`config.mk`:
```
export PLATFORM = asap7
export DESIGN_NAME = pcie_tlp_completer_64_flat
export DESIGN_NICKNAME = d
export VERILOG_FILES = /design/src/rtl/pcie_tlp_pkg.sv /design/src/rtl/pcie_tlp_completer_64_if.sv /design/src/rtl/pcie_cpld_tx_64.sv /design/src/rtl/pcie_tlp_completer_64.sv /design/src/flat_wrapper.sv
export SDC_FILE = /design/constraint.sdc
export NUM_CORES = 1
export LEC_CHECK = 0
export BUFFER_PORTS_ARGS = -buffer_cell BUFx2_ASAP7_75t_R
export CAP_MARGIN = 20
export CORE_UTILIZATION = 47
export CORNER = BC
export CTS_BUF_LIST = BUFx4_ASAP7_75t_R BUFx8_ASAP7_75t_R BUFx16f_ASAP7_75t_R
export DETAILED_ROUTE_END_ITERATION = 16
export PLACE_DENSITY = 0.83
export SYNTH_ARGS = -nofsm -noshare
export SYNTH_HDL_FRONTEND = slang
export SYNTH_SLANG_ARGS = --single-unit
```
`constraint.sdc`:
```
# times in ps, capacitances in fF
create_clock -name user_clk -period 220 [get_ports user_clk]
set_input_delay 33 -clock user_clk [delete_from_list [all_inputs] [get_ports user_clk]]
set_output_delay 33 -clock user_clk [all_outputs]
set_load 1 [all_outputs]
```
`src/rtl/pcie_tlp_pkg.sv`:
```
// Shared types and constants for the 64-bit PCIe target completer.
// Contents: fmt/type codes, header field offsets, FSM state encodings,
// the completion descriptor handed to the TX sequencer, a debug struct,
// and the firstBE -> {byte_count, low2} helper.
package pcie_tlp_pkg;

  // {fmt[1:0], type[4:0]} as found in DW0[30:24]
  localparam logic [6:0] MRD32 = 7'b00_00000;
  localparam logic [6:0] MWR32 = 7'b10_00000;
  localparam logic [6:0] CPLD  = 7'b10_01010;

  // DW0 field offsets
  localparam int FMT_TYPE_LSB = 24;
  localparam int TC_LSB       = 20;
  localparam int ATTR_LSB     = 12;
  localparam int LEN_LSB      = 0;
  // DW1 field offsets
  localparam int REQID_LSB    = 16;
  localparam int TAG_LSB      = 8;
  localparam int FBE_LSB      = 0;

  typedef enum logic [2:0] {
    ST_IDLE, ST_HDR2, ST_RD_ISSUE, ST_RD_WAIT, ST_CPL, ST_DISCARD
  } state_e;

  typedef enum logic [1:0] {TX_IDLE, TX0, TX1} tx_state_e;

  typedef struct packed {
    logic [31:0] dw0;
    logic [31:0] dw1;
    logic [31:0] dw2;
    logic [31:0] rdata;
  } cpl_desc_t;

  typedef struct packed {
    state_e    top;
    tx_state_e tx;
  } dbg_t;

  // firstBE of 0000 is a zero-length read: report 1 byte at offset 0.
  function automatic logic [13:0] be_to_bytecount_lowaddr(input logic [3:0] be);
    logic [1:0] lo;
    logic [1:0] hi;
    logic [2:0] cnt;
    lo = 2'd0;
    hi = 2'd0;
    for (int i = 3; i >= 0; i--) if (be[i]) lo = i[1:0];
    for (int i = 0; i < 4; i++)  if (be[i]) hi = i[1:0];
    cnt = {1'b0, hi} - {1'b0, lo} + 3'd1;
    if (be == 4'b0000) begin
      cnt = 3'd1;
      lo  = 2'd0;
    end
    return {9'd0, cnt, lo};
  endfunction

endpackage

```
`src/rtl/pcie_tlp_completer_64_if.sv`:
```
// AXI-stream bundle used for both the RX request and TX completion streams.
// master drives tdata/tkeep/tlast/tvalid/tuser and samples tready;
// slave is the mirror image.
// Handshake: a beat transfers on a rising clock edge where tvalid && tready;
// once tvalid is raised the master holds tdata/tkeep/tlast stable until that
// transfer happens.
interface pcie_tlp_completer_64_if #(
  parameter int DATA_W = 64,
  parameter int USER_W = 22
);
  logic [DATA_W-1:0]   tdata;
  logic [DATA_W/8-1:0] tkeep;
  logic                tlast;
  logic                tvalid;
  logic                tready;
  logic [USER_W-1:0]   tuser;

  modport master (output tdata, tkeep, tlast, tvalid, tuser, input tready);
  modport slave  (input tdata, tkeep, tlast, tvalid, tuser, output tready);
endinterface

```
`src/rtl/pcie_cpld_tx_64.sv`:
```
// CplD beat sequencer: emits the two 64-bit beats of a 3DW completion with
// one data DW from a descriptor the parent holds stable while start is high.
// Ports: clk/rst_n, start (level, parent is waiting for a completion),
// desc (completion DWs + read data), tx_buf_av (core TX credits),
// tx (AXI-stream master), done (pulse on final beat accept), state (debug).
module pcie_cpld_tx_64
  import pcie_tlp_pkg::*;
(
  input  logic                           clk,
  input  logic                           rst_n,
  input  logic                           start,
  input  cpl_desc_t                      desc,
  input  logic [5:0]                     tx_buf_av,
  pcie_tlp_completer_64_if.master        tx,
  output logic                           done,
  output tx_state_e                      state
);

  tx_state_e state_q, state_d;

  always_ff @(posedge clk or negedge rst_n) begin
    if (!rst_n) state_q <= TX_IDLE;
    else        state_q <= state_d;
  end

  // Buffer availability is only checked before raising tvalid; once a beat is
  // offered it stays offered until tready, whatever tx_buf_av does.
  always_comb begin
    state_d   = state_q;
    done      = 1'b0;
    tx.tvalid = 1'b0;
    tx.tdata  = '0;
    tx.tkeep  = '0;
    tx.tlast  = 1'b0;
    case (state_q)
      TX_IDLE: if (start && (tx_buf_av != 6'd0)) state_d = TX0;
      TX0: begin
        tx.tvalid = 1'b1;
        tx.tdata  = {desc.dw1, desc.dw0};
        tx.tkeep  = '1;
        if (tx.tready) state_d = TX1;
      end
      TX1: begin
        tx.tvalid = 1'b1;
        tx.tdata  = {desc.rdata, desc.dw2};
        tx.tkeep  = '1;
        tx.tlast  = 1'b1;
        if (tx.tready) begin
          done    = 1'b1;
          state_d = TX_IDLE;
        end
      end
      default: state_d = TX_IDLE;
    endcase
  end

  assign tx.tuser = '0;
  assign state    = state_q;

endmodule

```
`src/rtl/pcie_tlp_completer_64.sv`:
```
// Target-side TLP responder for the 7-series PCIe endpoint (64-bit AXIS).
// Accepts single-DW MRd/MWr 3DW TLPs hitting BAR0, drives a register
// read/write port and returns CplD TLPs. Everything else is sunk and flagged
// on ur_drop.
// Ports: user_clk/user_reset_n, m_axis_rx (RX slave), s_axis_tx (TX master),
// tx_buf_av, cfg_* (completer ID), rd_req_*/rd_rsp_* (register read),
// wr_* (register write strobe), ur_drop, dbg (FSM states).
module pcie_tlp_completer_64
  import pcie_tlp_pkg::*;
#(
  parameter int ADDR_WIDTH   = 10,
  parameter int C_DATA_WIDTH = 64
) (
  input  logic                    user_clk,
  input  logic                    user_reset_n,
  pcie_tlp_completer_64_if.slave  m_axis_rx,
  pcie_tlp_completer_64_if.master s_axis_tx,
  input  logic [5:0]              tx_buf_av,
  input  logic [7:0]              cfg_bus_number,
  input  logic [4:0]              cfg_device_number,
  input  logic [2:0]              cfg_function_number,
  output logic                    rd_req_valid,
  output logic [ADDR_WIDTH-1:0]   rd_req_addr,
  input  logic                    rd_req_ready,
  input  logic                    rd_rsp_valid,
  input  logic [31:0]             rd_rsp_data,
  output logic                    wr_valid,
  output logic [ADDR_WIDTH-1:0]   wr_addr,
  output logic [31:0]             wr_data,
  output logic [3:0]              wr_be,
  output logic                    ur_drop,
  output dbg_t                    dbg
);

  if (C_DATA_WIDTH != 64) begin : g_bad_width
    $error("pcie_tlp_completer_64: C_DATA_WIDTH must be 64");
  end

  state_e                state_q, state_d;
  logic                  is_wr_q, is_wr_d;
  logic [2:0]            tc_q, tc_d;
  logic [1:0]            attr_q, attr_d;
  logic [15:0]           reqid_q, reqid_d;
  logic [7:0]            tag_q, tag_d;
  logic [3:0]            be_q, be_d;
  logic [ADDR_WIDTH-1:0] addr_q, addr_d;
  logic [4:0]            la_hi_q, la_hi_d;
  logic [31:0]           rdata_q, rdata_d;
  logic                  rdy_en_q;

  logic [31:0] dw_lo, dw_hi;
  logic        rx_fire, hdr_ok, cpl_done;
  logic [11:0] byte_count;
  logic [1:0]  low2;
  cpl_desc_t   desc;
  tx_state_e   tx_state;
  logic        unused_rx;

  // Beat0 carries DW0/DW1, beat1 carries DW2 (address) / DW3 (write data).
  assign dw_lo   = m_axis_rx.tdata[31:0];
  assign dw_hi   = m_axis_rx.tdata[63:32];
  assign rx_fire = m_axis_rx.tvalid && m_axis_rx.tready;

  // A good header must also not end on beat0, else HDR2 would eat the next TLP.
  assign hdr_ok = ((dw_lo[FMT_TYPE_LSB+:7] == MRD32) || (dw_lo[FMT_TYPE_LSB+:7] == MWR32))
                  && (dw_lo[LEN_LSB+:10] == 10'd1)
                  && m_axis_rx.tuser[2] && !m_axis_rx.tuser[1]
                  && !m_axis_rx.tlast;

  always_comb begin
    state_d  = state_q;
    is_wr_d  = is_wr_q;
    tc_d     = tc_q;
    attr_d   = attr_q;
    reqid_d  = reqid_q;
    tag_d    = tag_q;
    be_d     = be_q;
    addr_d   = addr_q;
    la_hi_d  = la_hi_q;
    rdata_d  = rdata_q;
    wr_valid = 1'b0;
    ur_drop  = 1'b0;
    case (state_q)
      ST_IDLE: if (rx_fire) begin
        if (hdr_ok) begin
          is_wr_d = dw_lo[30];
          tc_d    = dw_lo[TC_LSB+:3];
          attr_d  = dw_lo[ATTR_LSB+:2];
          reqid_d = dw_hi[REQID_LSB+:16];
          tag_d   = dw_hi[TAG_LSB+:8];
          be_d    = dw_hi[FBE_LSB+:4];
          state_d = ST_HDR2;
        end else begin
          ur_drop = 1'b1;
          state_d = m_axis_rx.tlast ? ST_IDLE : ST_DISCARD;
        end
      end
      ST_HDR2: if (rx_fire) begin
        addr_d  = dw_lo[ADDR_WIDTH+1:2];
        la_hi_d = dw_lo[6:2];
        if (!m_axis_rx.tlast)  state_d = ST_DISCARD;
        else if (is_wr_q) begin
          wr_valid = 1'b1;
          state_d  = ST_IDLE;
        end else               state_d = ST_RD_ISSUE;
      end
      ST_RD_ISSUE: if (rd_req_ready) begin
        if (rd_rsp_valid) begin
          rdata_d = rd_rsp_data;
          state_d = ST_CPL;
        end else state_d = ST_RD_WAIT;
      end
      ST_RD_WAIT: if (rd_rsp_valid) begin
        rdata_d = rd_rsp_data;
        state_d = ST_CPL;
      end
      ST_CPL:     if (cpl_done) state_d = ST_IDLE;
      ST_DISCARD: if (rx_fire && m_axis_rx.tlast) state_d = ST_IDLE;
      default:    state_d = ST_IDLE;
    endcase
  end

  always_ff @(posedge user_clk or negedge user_reset_n) begin
    if (!user_reset_n) begin
      state_q  <= ST_IDLE;
      is_wr_q  <= 1'b0;
      tc_q     <= '0;
      attr_q   <= '0;
      reqid_q  <= '0;
      tag_q    <= '0;
      be_q     <= '0;
      addr_q   <= '0;
      la_hi_q  <= '0;
      rdata_q  <= '0;
      rdy_en_q <= 1'b0;
    end else begin
      state_q  <= state_d;
      is_wr_q  <= is_wr_d;
      tc_q     <= tc_d;
      attr_q   <= attr_d;
      reqid_q  <= reqid_d;
      tag_q    <= tag_d;
      be_q     <= be_d;
      addr_q   <= addr_d;
      la_hi_q  <= la_hi_d;
      rdata_q  <= rdata_d;
      rdy_en_q <= 1'b1;
    end
  end

  // rdy_en_q keeps tready low while reset is held even though IDLE accepts.
  assign m_axis_rx.tready = rdy_en_q &&
         ((state_q == ST_IDLE) || (state_q == ST_HDR2) || (state_q == ST_DISCARD));

  assign rd_req_valid = (state_q == ST_RD_ISSUE);
  assign rd_req_addr  = rd_req_valid ? addr_q : '0;
  assign wr_addr      = wr_valid ? dw_lo[ADDR_WIDTH+1:2] : '0;
  assign wr_data      = wr_valid ? dw_hi : '0;
  assign wr_be        = wr_valid ? be_q : '0;

  assign {byte_count, low2} = be_to_bytecount_lowaddr(be_q);

  // TD/EP/AT are zero; completion status is always successful.
  assign desc.dw0   = {1'b0, CPLD, 1'b0, tc_q, 4'b0, 1'b0, 1'b0, attr_q, 2'b00, 10'd1};
  assign desc.dw1   = {cfg_bus_number, cfg_device_number, cfg_function_number,
                       3'b000, 1'b0, byte_count};
  assign desc.dw2   = {reqid_q, tag_q, 1'b0, la_hi_q, low2};
  assign desc.rdata = rdata_q;

  pcie_cpld_tx_64 u_cpld_tx (
    .clk       (user_clk),
    .rst_n     (user_reset_n),
    .start     (state_q == ST_CPL),
    .desc      (desc),
    .tx_buf_av (tx_buf_av),
    .tx        (s_axis_tx),
    .done      (cpl_done),
    .state     (tx_state)
  );

  assign dbg.top = state_q;
  assign dbg.tx  = tx_state;

  assign unused_rx = ^{m_axis_rx.tkeep, m_axis_rx.tuser, m_axis_rx.tdata};

endmodule

```
`src/flat_wrapper.sv`:
```
// flat-port wrapper written by rule: the top's interface ports become plain ports
module pcie_tlp_completer_64_flat import pcie_tlp_pkg::*;
#(
  parameter int ADDR_WIDTH   = 10,
  parameter int C_DATA_WIDTH = 64
)
  (user_clk, user_reset_n, tx_buf_av, cfg_bus_number, cfg_device_number, cfg_function_number, rd_req_valid, rd_req_addr, rd_req_ready, rd_rsp_valid, rd_rsp_data, wr_valid, wr_addr, wr_data, wr_be, ur_drop, dbg, m_axis_rx_tdata, m_axis_rx_tkeep, m_axis_rx_tlast, m_axis_rx_tvalid, m_axis_rx_tuser, m_axis_rx_tready, s_axis_tx_tdata, s_axis_tx_tkeep, s_axis_tx_tlast, s_axis_tx_tvalid, s_axis_tx_tuser, s_axis_tx_tready);
  pcie_tlp_completer_64_if #(.DATA_W(64), .USER_W(22)) m_axis_rx_i ();
  pcie_tlp_completer_64_if #(.DATA_W(64), .USER_W(4)) s_axis_tx_i ();
  input  logic user_clk;
  input  logic user_reset_n;
  input  logic [5:0] tx_buf_av;
  input  logic [7:0] cfg_bus_number;
  input  logic [4:0] cfg_device_number;
  input  logic [2:0] cfg_function_number;
  output logic rd_req_valid;
  output logic [ADDR_WIDTH-1:0] rd_req_addr;
  input  logic rd_req_ready;
  input  logic rd_rsp_valid;
  input  logic [31:0] rd_rsp_data;
  output logic wr_valid;
  output logic [ADDR_WIDTH-1:0] wr_addr;
  output logic [31:0] wr_data;
  output logic [3:0] wr_be;
  output logic ur_drop;
  output dbg_t dbg;
  input wire logic [$bits(m_axis_rx_i.tdata)-1:0] m_axis_rx_tdata;
  input wire logic [$bits(m_axis_rx_i.tkeep)-1:0] m_axis_rx_tkeep;
  input wire logic [$bits(m_axis_rx_i.tlast)-1:0] m_axis_rx_tlast;
  input wire logic [$bits(m_axis_rx_i.tvalid)-1:0] m_axis_rx_tvalid;
  input wire logic [$bits(m_axis_rx_i.tuser)-1:0] m_axis_rx_tuser;
  output wire logic [$bits(m_axis_rx_i.tready)-1:0] m_axis_rx_tready;
  output wire logic [$bits(s_axis_tx_i.tdata)-1:0] s_axis_tx_tdata;
  output wire logic [$bits(s_axis_tx_i.tkeep)-1:0] s_axis_tx_tkeep;
  output wire logic [$bits(s_axis_tx_i.tlast)-1:0] s_axis_tx_tlast;
  output wire logic [$bits(s_axis_tx_i.tvalid)-1:0] s_axis_tx_tvalid;
  output wire logic [$bits(s_axis_tx_i.tuser)-1:0] s_axis_tx_tuser;
  input wire logic [$bits(s_axis_tx_i.tready)-1:0] s_axis_tx_tready;
  assign m_axis_rx_i.tdata = m_axis_rx_tdata;
  assign m_axis_rx_i.tkeep = m_axis_rx_tkeep;
  assign m_axis_rx_i.tlast = m_axis_rx_tlast;
  assign m_axis_rx_i.tvalid = m_axis_rx_tvalid;
  assign m_axis_rx_i.tuser = m_axis_rx_tuser;
  assign m_axis_rx_tready = m_axis_rx_i.tready;
  assign s_axis_tx_tdata = s_axis_tx_i.tdata;
  assign s_axis_tx_tkeep = s_axis_tx_i.tkeep;
  assign s_axis_tx_tlast = s_axis_tx_i.tlast;
  assign s_axis_tx_tvalid = s_axis_tx_i.tvalid;
  assign s_axis_tx_tuser = s_axis_tx_i.tuser;
  assign s_axis_tx_i.tready = s_axis_tx_tready;
  pcie_tlp_completer_64 #(.ADDR_WIDTH(ADDR_WIDTH), .C_DATA_WIDTH(C_DATA_WIDTH)) u_core (.user_clk(user_clk), .user_reset_n(user_reset_n), .m_axis_rx(m_axis_rx_i), .s_axis_tx(s_axis_tx_i), .tx_buf_av(tx_buf_av), .cfg_bus_number(cfg_bus_number), .cfg_device_number(cfg_device_number), .cfg_function_number(cfg_function_number), .rd_req_valid(rd_req_valid), .rd_req_addr(rd_req_addr), .rd_req_ready(rd_req_ready), .rd_rsp_valid(rd_rsp_valid), .rd_rsp_data(rd_rsp_data), .wr_valid(wr_valid), .wr_addr(wr_addr), .wr_data(wr_data), .wr_be(wr_be), .ur_drop(ur_drop), .dbg(dbg));
endmodule
```
==> results.cfg, run 1 <==
[global_routing]
overflow = 0
use_m4_pct = 4.87
gr-usage-m2_pct = 24.1
track_usage_pct = 11.5
grt-busiest-layer = M2
m3_usage_pct = 22.8
grt_pass1_wl_mm = 2.94
grt_pass1_vias = 6135
grt_start_max_net_pins = 32

[clocking]
clockBufferDepth = 2
cts_inserted_buffers = 9
cts-root-buf = BUFx4
clkSinkCount = 82
cts_max_level = 3
clock_latency_ps = 47
cts.clk_slew.worst_paths_ps = 19
cts_tree = done

[yosys]
syn_area_per_cell_um2 = 0.138
ys_warn_count = 1
yosys-top-cells-area = DFFASRHQNx1 45%, NOR2x1 10%, OA21x2 7.4%
ys_seq_area_share_pct = 44.8
synth_area_leader_cell = DFFASRHQNx1
yosys.area.top_type_share_pct = 44.8
synth_area_um2 = 69.3
netlist_instances = 503
yosys.cell_types.count = 31
ys_ff_latch = 82

[outcome]
violations = negative setup slack
status = finished with violations

[pwr]
finalPower_mw = 3.00
irDropWorstVdd_uv = 7060
p_leak_nw = 67.1
power_density_nw_per_um2 = 28000

[final_layout]
syn_to_final_growth_pct = 54.6
fin_cells = 1034
layout.nets = 1096
antennaDiodeCount = 0
fin_area_um2 = 107
layout_commonest_cell = BUFx2
final_cell_mix = 262 x BUFx2, 100 x BUFx3, 83 x TIEHIx1
drive_above_1_share_pct = 59.3

[sta]
hold_violations = 0
rsz0062_at_grt = yes
finalClockSkew_ps = 2.84
setup_slack_ps = -49.8
drv_slew = 0
setup_viol = 66
fin_crit_ps = 270
worstMarginPinSlew_ps = 109
relSlewSlack_pct = 65.9
max_freq_mhz = 3710
period_share_pct = 123

[place]
placed_area_um2 = 92.1
numPortBuffers = 256
routabilityCongestion = 0.583
dpl.cell_count = 908
dpl.hpwl_mm = 1.40

[die]
die_area_um2 = 200
ios = 298
start_util_pct = 48.3
rows = 44
die_height_um = 14.1
die_w_um = 14.1
coreArea_um2 = 144

[route]
viasPerCell = 6.35
wl_per_cell_um = 1.92
first_pass_iters = 3
wl_mm = 1.99
drtIter0Drc = 136
drcViolationCount = 0
ant_nets = 0
via_count = 6562

[setup_path]
crit_path_max_fanout = 31
reg2reg_depth = 8
crit_path_end = wr_data[10]
r2r_start = u_core.state_q[0]
reg2reg_slack_ps = 2
r2r-end = u_core.reqid_q[0]
crit_path_end_kind = output pin
crit_start = u_core.rdy_en_q
cp-start-kind = flip-flop
crit_type = reg -> out
critPathArrivalTime_ps = 237
crit_required_ps = 187

[min_path]
hold_class = in -> reg

[job]
drv_cap = 0
-- registers in the layout (all words and copies together), names as in the netlist --
name                    count
u_core.addr_q               6
u_core.is_wr_q              1
u_core.be_q                 4
u_core.state_q              3
u_core.tc_q                 3
u_core.u_cpld_tx.state      2
u_core.la_hi_q              4
u_core.rdy_en_q             1
u_core.tag_q                8
u_core.rdata_q             32
u_core.reqid_q             16
u_core.attr_q               2
-- synthesized netlist by cell type --
library cell	n
AND2x2	47
AND3x1	7
AND4x1	1
AND5x1	1
AO21x1	36
AO222x2	1
AO22x1	17
AO32x1	2
AOI21x1	2
AOI22x1	1
BUFx12f	3
BUFx2	35
BUFx4f	2
BUFx6f	6
DFFASRHQNx1	82
INVx1	34
INVx2	4
INVx3	1
NAND2x1	49
NAND2x2	1
NOR2x1	80
OA211x2	5
OA21x2	50
OAI21x1	5
OAI22x1	6
OR3x1	12
OR4x1	6
OR4x2	1
OR5x1	4
TIEHIx1	1
TIELOx1	1
-- area by class of cell --
| cell class | count | area, um2 |
|---|---|---|
| fill | 669 | 36.5 |
| multi-input combinational | 334 | 33.8 |
| timing repair buffer | 384 | 32.0 |
| sequential | 82 | 31.1 |
| tie | 88 | 3.85 |
| tap | 88 | 2.57 |
| inverter | 39 | 2.01 |
| clock buffer | 12 | 1.22 |
| clock inverter | 4 | 0.321 |
| timing repair inverter | 3 | 0.321 |
-- critical path: stages (launching register included) --
cell and delay, ps:
DFFASRHQNx1 44, INVx1 13, NAND2x1 9, OR3x1 23
OR3x1 25, INVx2 12, BUFx12f 16, AND2x2 21
BUFx2 14
-- how the worst min path moves through the flow --
stage	from	endpoint	slack [ps]	cells after the start
finish	m_axis_rx_tdata[5]	u_core.la_hi_q[3]	2	2
global route	m_axis_rx_tdata[5]	u_core.la_hi_q[3]	0.2	2
CTS	m_axis_rx_tdata[9]	u_core.addr_q[7]	0.4	2
detailed placement	rd_rsp_data[3]	u_core.rdata_q[3]	48	2
global placement	rd_rsp_data[14]	u_core.rdata_q[14]	48	2
floorplan	user_reset_n	u_core.addr_q[4]	16	0
-- metrics by stage --
stage               setup WS (ps)  util (%)  setup TNS [ps]  hold slack, ps
floorplan                    12.5         -               0            16.1
global placement             5.00      64.1               0            47.9
detailed placement           6.23      64.1               0            48.0
CTS                         -41.5      70.8           -1822           0.360
global route                -56.7      74.6           -2805           0.220
finish                      -49.8      74.6           -1979            2.21
-- cells by family after synthesis --
family / count (synthesis) / synth area share [%]
buffers and inverters: 85 / 9.00
flip-flops: 82 / 44.8
other: 2 / 0.126
AO/OA/AOI/OAI: 125 / 19.2
AND/OR/NAND/NOR: 209 / 26.9
-- per-layer routing --
| metal | wire [um] | part of all wire, % | vias up |
|---|---|---|---|
| M1 | - | - | 2424 |
| M2 | 601 | 30 | 3382 |
| M3 | 959 | 48 | 610 |
| M4 | 312 | 16 | 146 |
| M5 | 111 | 5.6 | 0 |
| M6 | 0 | 0 | 0 |
| M7 | 0 | 0 | - |
-- power by group --
group          leakage [nW]  switching [mW]  internal [mW]
registers              10.1           0.170          0.768
logic                  55.9           0.759          0.964
clock network          1.14           0.197          0.141
total                  67.1            1.13           1.87
-- timing repair --
item | CTS | global route
hold buffers | 69 | 4
resized for setup | 40 | 127
hold endpoints to repair | 71 | 4
cloned | 2 | 6
endpoints found under the setup margin | 127 | 123
setup buffers | 22 | 12
pin swaps | 4 | 5
No activity file was read; power rests on OpenSTA's default activity.
==> inputs of run 2 (changes only) <==
--- a/config.mk
+++ b/config.mk
@@ -12,6 +12,7 @@
 export CTS_BUF_LIST = BUFx4_ASAP7_75t_R BUFx8_ASAP7_75t_R BUFx16f_ASAP7_75t_R
 export DETAILED_ROUTE_END_ITERATION = 16
 export PLACE_DENSITY = 0.83
+export REMOVE_ABC_BUFFERS = 1
 export SYNTH_ARGS = -nofsm -noshare
 export SYNTH_HDL_FRONTEND = slang
 export SYNTH_SLANG_ARGS = --single-unit
==> run 2 against run 1 <==
The run still ends with negative setup slack unresolved. Largest cell class unchanged. Hold slack lost 0.30 ps. Highest routed layer is now M7. Wire length rose by 18%. Critical endpoint is now wr_data[20]. Cell count rose by 1.5%. Critical path type unchanged.
==> results.cfg, run 2 (synthesis results as in run 1) <==
[clocking]
cts.clk_slew.worst_paths_ps = 20
cts-root-buf = BUFx4
cts_max_level = 3
cts_tree = done
clkSinkCount = 82
cts_inserted_buffers = 9
clockBufferDepth = 2
clock_latency_ps = 47

[final_layout]
final_cell_mix = 221 x BUFx2, 117 x BUFx3, 83 x TIEHIx1
syn_to_final_growth_pct = 65.1
multi_input_area_um2 = 37.1
largest_reg_flops = 32
nFillCells = 538
seqCellArea_um2 = 31.1
fin_area_um2 = 114
fin_cells = 1050
drive_above_1_share_pct = 62.0
layout_commonest_cell = BUFx2
reg_top3 = u_core.rdata_q x32, u_core.reqid_q x16, u_core.tag_q x8
layout.nets = 1112
antennaDiodeCount = 0
top_register = u_core.rdata_q

[global_routing]
grt_pass1_wl_mm = 3.08
overflow = 0
track_usage_pct = 12.0
grt_start_max_net_pins = 34
grt_pass1_vias = 6410

[place]
numPortBuffers = 256
dpl.hpwl_mm = 1.42
dpl.cell_count = 911
placed_area_um2 = 92.5
routabilityCongestion = 0.576

[sta]
holdWs_ps = 1.91
setup_slack_ps = -58.0
period_share_pct = 126
setup_viol = 118
max_freq_mhz = 3600
hold_violations = 0
fin_crit_ps = 278
worstMarginPinSlew_ps = 119
relSlewSlack_pct = 62.7
rsz0062_at_grt = yes
tns_ps = -2746
finalClockSkew_ps = 2.48
drv_slew = 0

[setup_path]
r2r_start = u_core.state_q[0]
cp_slowest_cell = DFFASRHQNx1
critPathArrivalTime_ps = 245
slowest_delay_ps = 49
cp-start-kind = flip-flop
crit_required_ps = 187
crit_path_end_kind = output pin
cp_common_cell = OR3x1
reg2reg_slack_ps = 0.9
crit_path_max_fanout = 8
r2r-end = u_core.tag_q[4]
crit_type = reg -> out
reg2reg_depth = 8
cp_cell_sequence = INVx2 > NAND2x1 > OR3x1 > OR3x1 > INVx3 > BUFx6f > AND2x2 > BUFx2

[route]
viasPerCell = 6.54
wl_per_cell_um = 2.23
ant_nets = 0
wl_mm = 2.34
drcViolationCount = 0
first_pass_iters = 4
drtIter0Drc = 168
via_count = 6871

[die]
ios = 298
die_w_um = 14.1
die_height_um = 14.1
die_area_um2 = 200
start_util_pct = 48.3
rows = 44
coreArea_um2 = 144

[pwr]
p_leak_nw = 77.7
power_density_nw_per_um2 = 27800
irDropWorstVdd_uv = 7640

[min_path]
hold_class = in -> reg
holdCritStartpoint = m_axis_rx_tdata[6]
hold-path-endpoint = u_core.addr_q[4]
worstHoldPathCells = 2

[outcome]
status = finished with violations
violations = negative setup slack

[job]
drv_cap = 0
[run 2: cell types whose count changed in the layout (fill, tap and decap cells not counted), sizes merged]
cell,before,now
BUF,396,408
OR3,12,13
AND2,47,49
NAND2,50,51
[run 2: worst max path at each step]
stage,startpoint,endpoint,slack (ps)
6_report,u_core.rdy_en_q,wr_data[20],-58
5_1_grt,u_core.rdy_en_q,wr_data[20],-62
4_1_cts,u_core.rdy_en_q,wr_data[23],-46
3_5_place_dp,u_core.rdy_en_q,wr_data[27],0.7
3_3_place_gp,u_core.rdy_en_q,wr_data[3],4
2_1_floorplan,u_core.state_q[0],u_core.attr_q[0],-100
[run 2: layer usage]
metal	vias to the layer above	track usage (%)	wire length [um]
M5	2	4.33	134
M7	-	0	3
M3	698	23.9	1160
M4	134	6.24	394
M2	3574	24.6	647
M1	2461	-	-
M6	2	0	0
[run 2: final cells by class]
| class | instances | share of cell area, % |
|---|---|---|
| well taps | 88 | 2.24 |
| repair inverters | 3 | 0.268 |
| clock buffers | 12 | 1.26 |
| clock inverters | 4 | 0.255 |
| repair buffers | 396 | 31.3 |
| tie cells | 88 | 3.36 |
| inverters | 39 | 1.73 |
| flip-flops and latches | 82 | 27.2 |
| multi-input cells | 338 | 32.4 |
[run 2: per-stage QoR]
stage	utilization (%)	setup slack (ps)	power, mW
finish	79.6	-58.0	3.18
global placement	64.4	3.53	2.22
global route	79.6	-62.1	3.27
CTS	73.0	-45.7	2.85
floorplan	-	-100	1.74
detailed placement	64.4	0.694	2.25
[run 2: power by group]
| group | switching [mW] | leakage, nW | total, mW | internal [mW] |
|---|---|---|---|---|
| clock network | 0.198 | 1.34 | 0.366 | 0.168 |
| registers | 0.188 | 10.1 | 0.956 | 0.768 |
| logic | 0.823 | 66.3 | 1.86 | 1.04 |
[run 2: critical path: cells and delay by family, from the launching register on]
kind,cells,cell delay (ps)
buffers and inverters,4,65
AND/OR/NAND/NOR,4,79
flip-flops,1,49
[run 2: what timing repair did]
| item | CTS | global route |
|---|---|---|
| pin swaps | 12 | 27 |
| gates cloned | 5 | 18 |
| resized for setup | 110 | 191 |
| setup buffers | 18 | 10 |
| hold endpoints to repair | 66 | 9 |
| hold buffers | 66 | 6 |
| endpoints found under the setup margin | 123 | 146 |
==> inputs of run 3 (changes only) <==
--- a/config.mk
+++ b/config.mk
@@ -13,6 +13,7 @@
 export DETAILED_ROUTE_END_ITERATION = 16
 export PLACE_DENSITY = 0.83
 export REMOVE_ABC_BUFFERS = 1
+export SKIP_CTS_REPAIR_TIMING = 1
 export SYNTH_ARGS = -nofsm -noshare
 export SYNTH_HDL_FRONTEND = slang
 export SYNTH_SLANG_ARGS = --single-unit
==> run 3 against run 2 <==
The flow still finishes with violations (negative setup slack). Register-to-register slack lost 8 ps. Wire length is 6.3% lower. Die area did not move. Worst setup slack gained 5.8 ps. Critical path type unchanged. Largest cell class unchanged.
==> results.cfg, run 3 (synthesis results as in run 1) <==
[outcome]
status = finished with violations
violations = negative setup slack

[setup_path]
reg2reg_depth = 8
reg2reg_slack_ps = -7
cp-start-kind = flip-flop
crit_path_end = wr_addr[0]
r2r-end = u_core.reqid_q[8]
crit_type = reg -> out
crit_path_max_fanout = 15
critPathArrivalTime_ps = 239
crit_path_end_kind = output pin
crit_start = u_core.rdy_en_q
crit_required_ps = 187
r2r_start = u_core.state_q[0]

[global_routing]
track_usage_pct = 10.6
grt_start_max_net_pins = 34
grt_pass1_wl_mm = 2.73
grt_pass1_vias = 5835
overflow = 0

[sta]
hold_violations = 0
tns_ps = -2950
max_freq_mhz = 3670
setup_slack_ps = -52.2
finalClockSkew_ps = 3.35
period_share_pct = 124
fin_crit_ps = 272
relSlewSlack_pct = 61.7
drv_slew = 0
holdWs_ps = 2.53
setup_viol = 161
rsz0062_at_grt = yes
worstMarginPinSlew_ps = 123

[pwr]
power_frac_comb_pct = 58.6
finalPower_mw = 3.15
p_leak_nw = 73.7
swShare_pct = 37.3
p_switching_mw = 1.17
internal_power_mw = 1.98
pwr-share-clk_pct = 11.6
power_density_nw_per_um2 = 28200
p_seq_share_pct = 29.8
irDropWorstVdd_uv = 7690

[route]
drtIter0Drc = 123
via_count = 6766
wl_mm = 2.19
ant_nets = 0
first_pass_iters = 4
viasPerCell = 6.47
wl_per_cell_um = 2.09
drcViolationCount = 0

[die]
die_height_um = 14.1
die_w_um = 14.1
rows = 44
ios = 298
die_area_um2 = 200
start_util_pct = 48.3
coreArea_um2 = 144

[clocking]
cts_max_level = 3
cts_inserted_buffers = 9
cts.clk_slew.worst_paths_ps = 19
cts_tree = done
clock_latency_ps = 48
clockBufferDepth = 2
clkSinkCount = 82
cts-root-buf = BUFx4

[place]
numPortBuffers = 256
routabilityCongestion = 0.576
dpl.hpwl_mm = 1.42
place_ws_ps = 0.694

[final_layout]
drive_above_1_share_pct = 60.8
layout_commonest_cell = BUFx2
top_register = u_core.rdata_q
antennaDiodeCount = 0
layout.nets = 1108
final_cell_mix = 238 x BUFx2, 110 x BUFx3, 83 x TIEHIx1
largest_reg_flops = 32
reg_top3 = u_core.rdata_q x32, u_core.reqid_q x16, u_core.tag_q x8
syn_to_final_growth_pct = 61.3
postLayoutCoreUtil_pct = 77.9

[min_path]
hold_class = in -> reg

[job]
drv_cap = 0
[run 3: cell types whose count changed in the layout (fill, tap and decap cells not counted), sizes merged]
cell / delta
OR3: -1
BUF: -3
AND2: +1
INV: -1
[run 3: layout make-up]
type	count	area [um2]
Clock buffer	12	1.44
Timing Repair Buffer	393	34.5
Sequential cell	82	31.1
Clock inverter	4	0.292
Tie cell	88	3.85
Tap cell	88	2.57
Timing Repair inverter	2	0.204
Fill cell	549	31.8
Inverter	39	2.00
Multi-Input combinational cell	338	36.0
[run 3: worst max-delay path, stage by stage (launching register included)]
cell,delay (ps)
DFFASRHQNx1,48
INVx2,11
NAND2x1,9
OR3x1,24
OR3x1,28
INVx3,16
BUFx6f,20
AND2x2,17
BUFx2,14
[run 3: metrics by stage]
| stage | area (um2) | std cells |
|---|---|---|
| 3_5_place_dp | 92.5 | 911 |
| 2_1_floorplan | 68.7 | 543 |
| 4_1_cts | 94.3 | 927 |
| 3_3_place_gp | 92.5 | 911 |
| 5_1_grt | 112 | 1046 |
| 6_report | 112 | 1046 |
[run 3: worst min-delay path by stage]
| stage | from | to | slack, ps | cells past startpoint |
|---|---|---|---|---|
| 6_report | m_axis_rx_tdata[2] | u_core.la_hi_q[0] | 3 | 2 |
| 5_1_grt | m_axis_rx_tdata[2] | u_core.la_hi_q[0] | 0.2 | 2 |
| 4_1_cts | rd_rsp_data[26] | u_core.rdata_q[26] | -4 | 2 |
| 3_5_place_dp | rd_rsp_data[5] | u_core.rdata_q[5] | 48 | 2 |
| 3_3_place_gp | rd_rsp_data[13] | u_core.rdata_q[13] | 48 | 2 |
| 2_1_floorplan | user_reset_n | u_core.addr_q[4] | 16 | 0 |
[run 3: metal layers]
metal | GRT usage, % | wire (um) | up-vias
M5 | 4.31 | 117 | 0
M6 | 0 | 0 | 0
M1 | - | - | 2452
M7 | 0 | 0 | -
M2 | 22.4 | 639 | 3551
M4 | 5.74 | 356 | 139
M3 | 19.9 | 1080 | 624
[run 3: power by group through the flow]
stage | registers, mW | logic (mW) | clock network, mW
5_1_grt | 0.949 | 1.91 | 0.384
3_5_place_dp | 0.938 | 1.31 | 0
2_1_floorplan | 0.931 | 0.807 | 0
4_1_cts | 0.923 | 1.31 | 0.364
6_report | 0.940 | 1.84 | 0.365
3_3_place_gp | 0.934 | 1.29 | 0
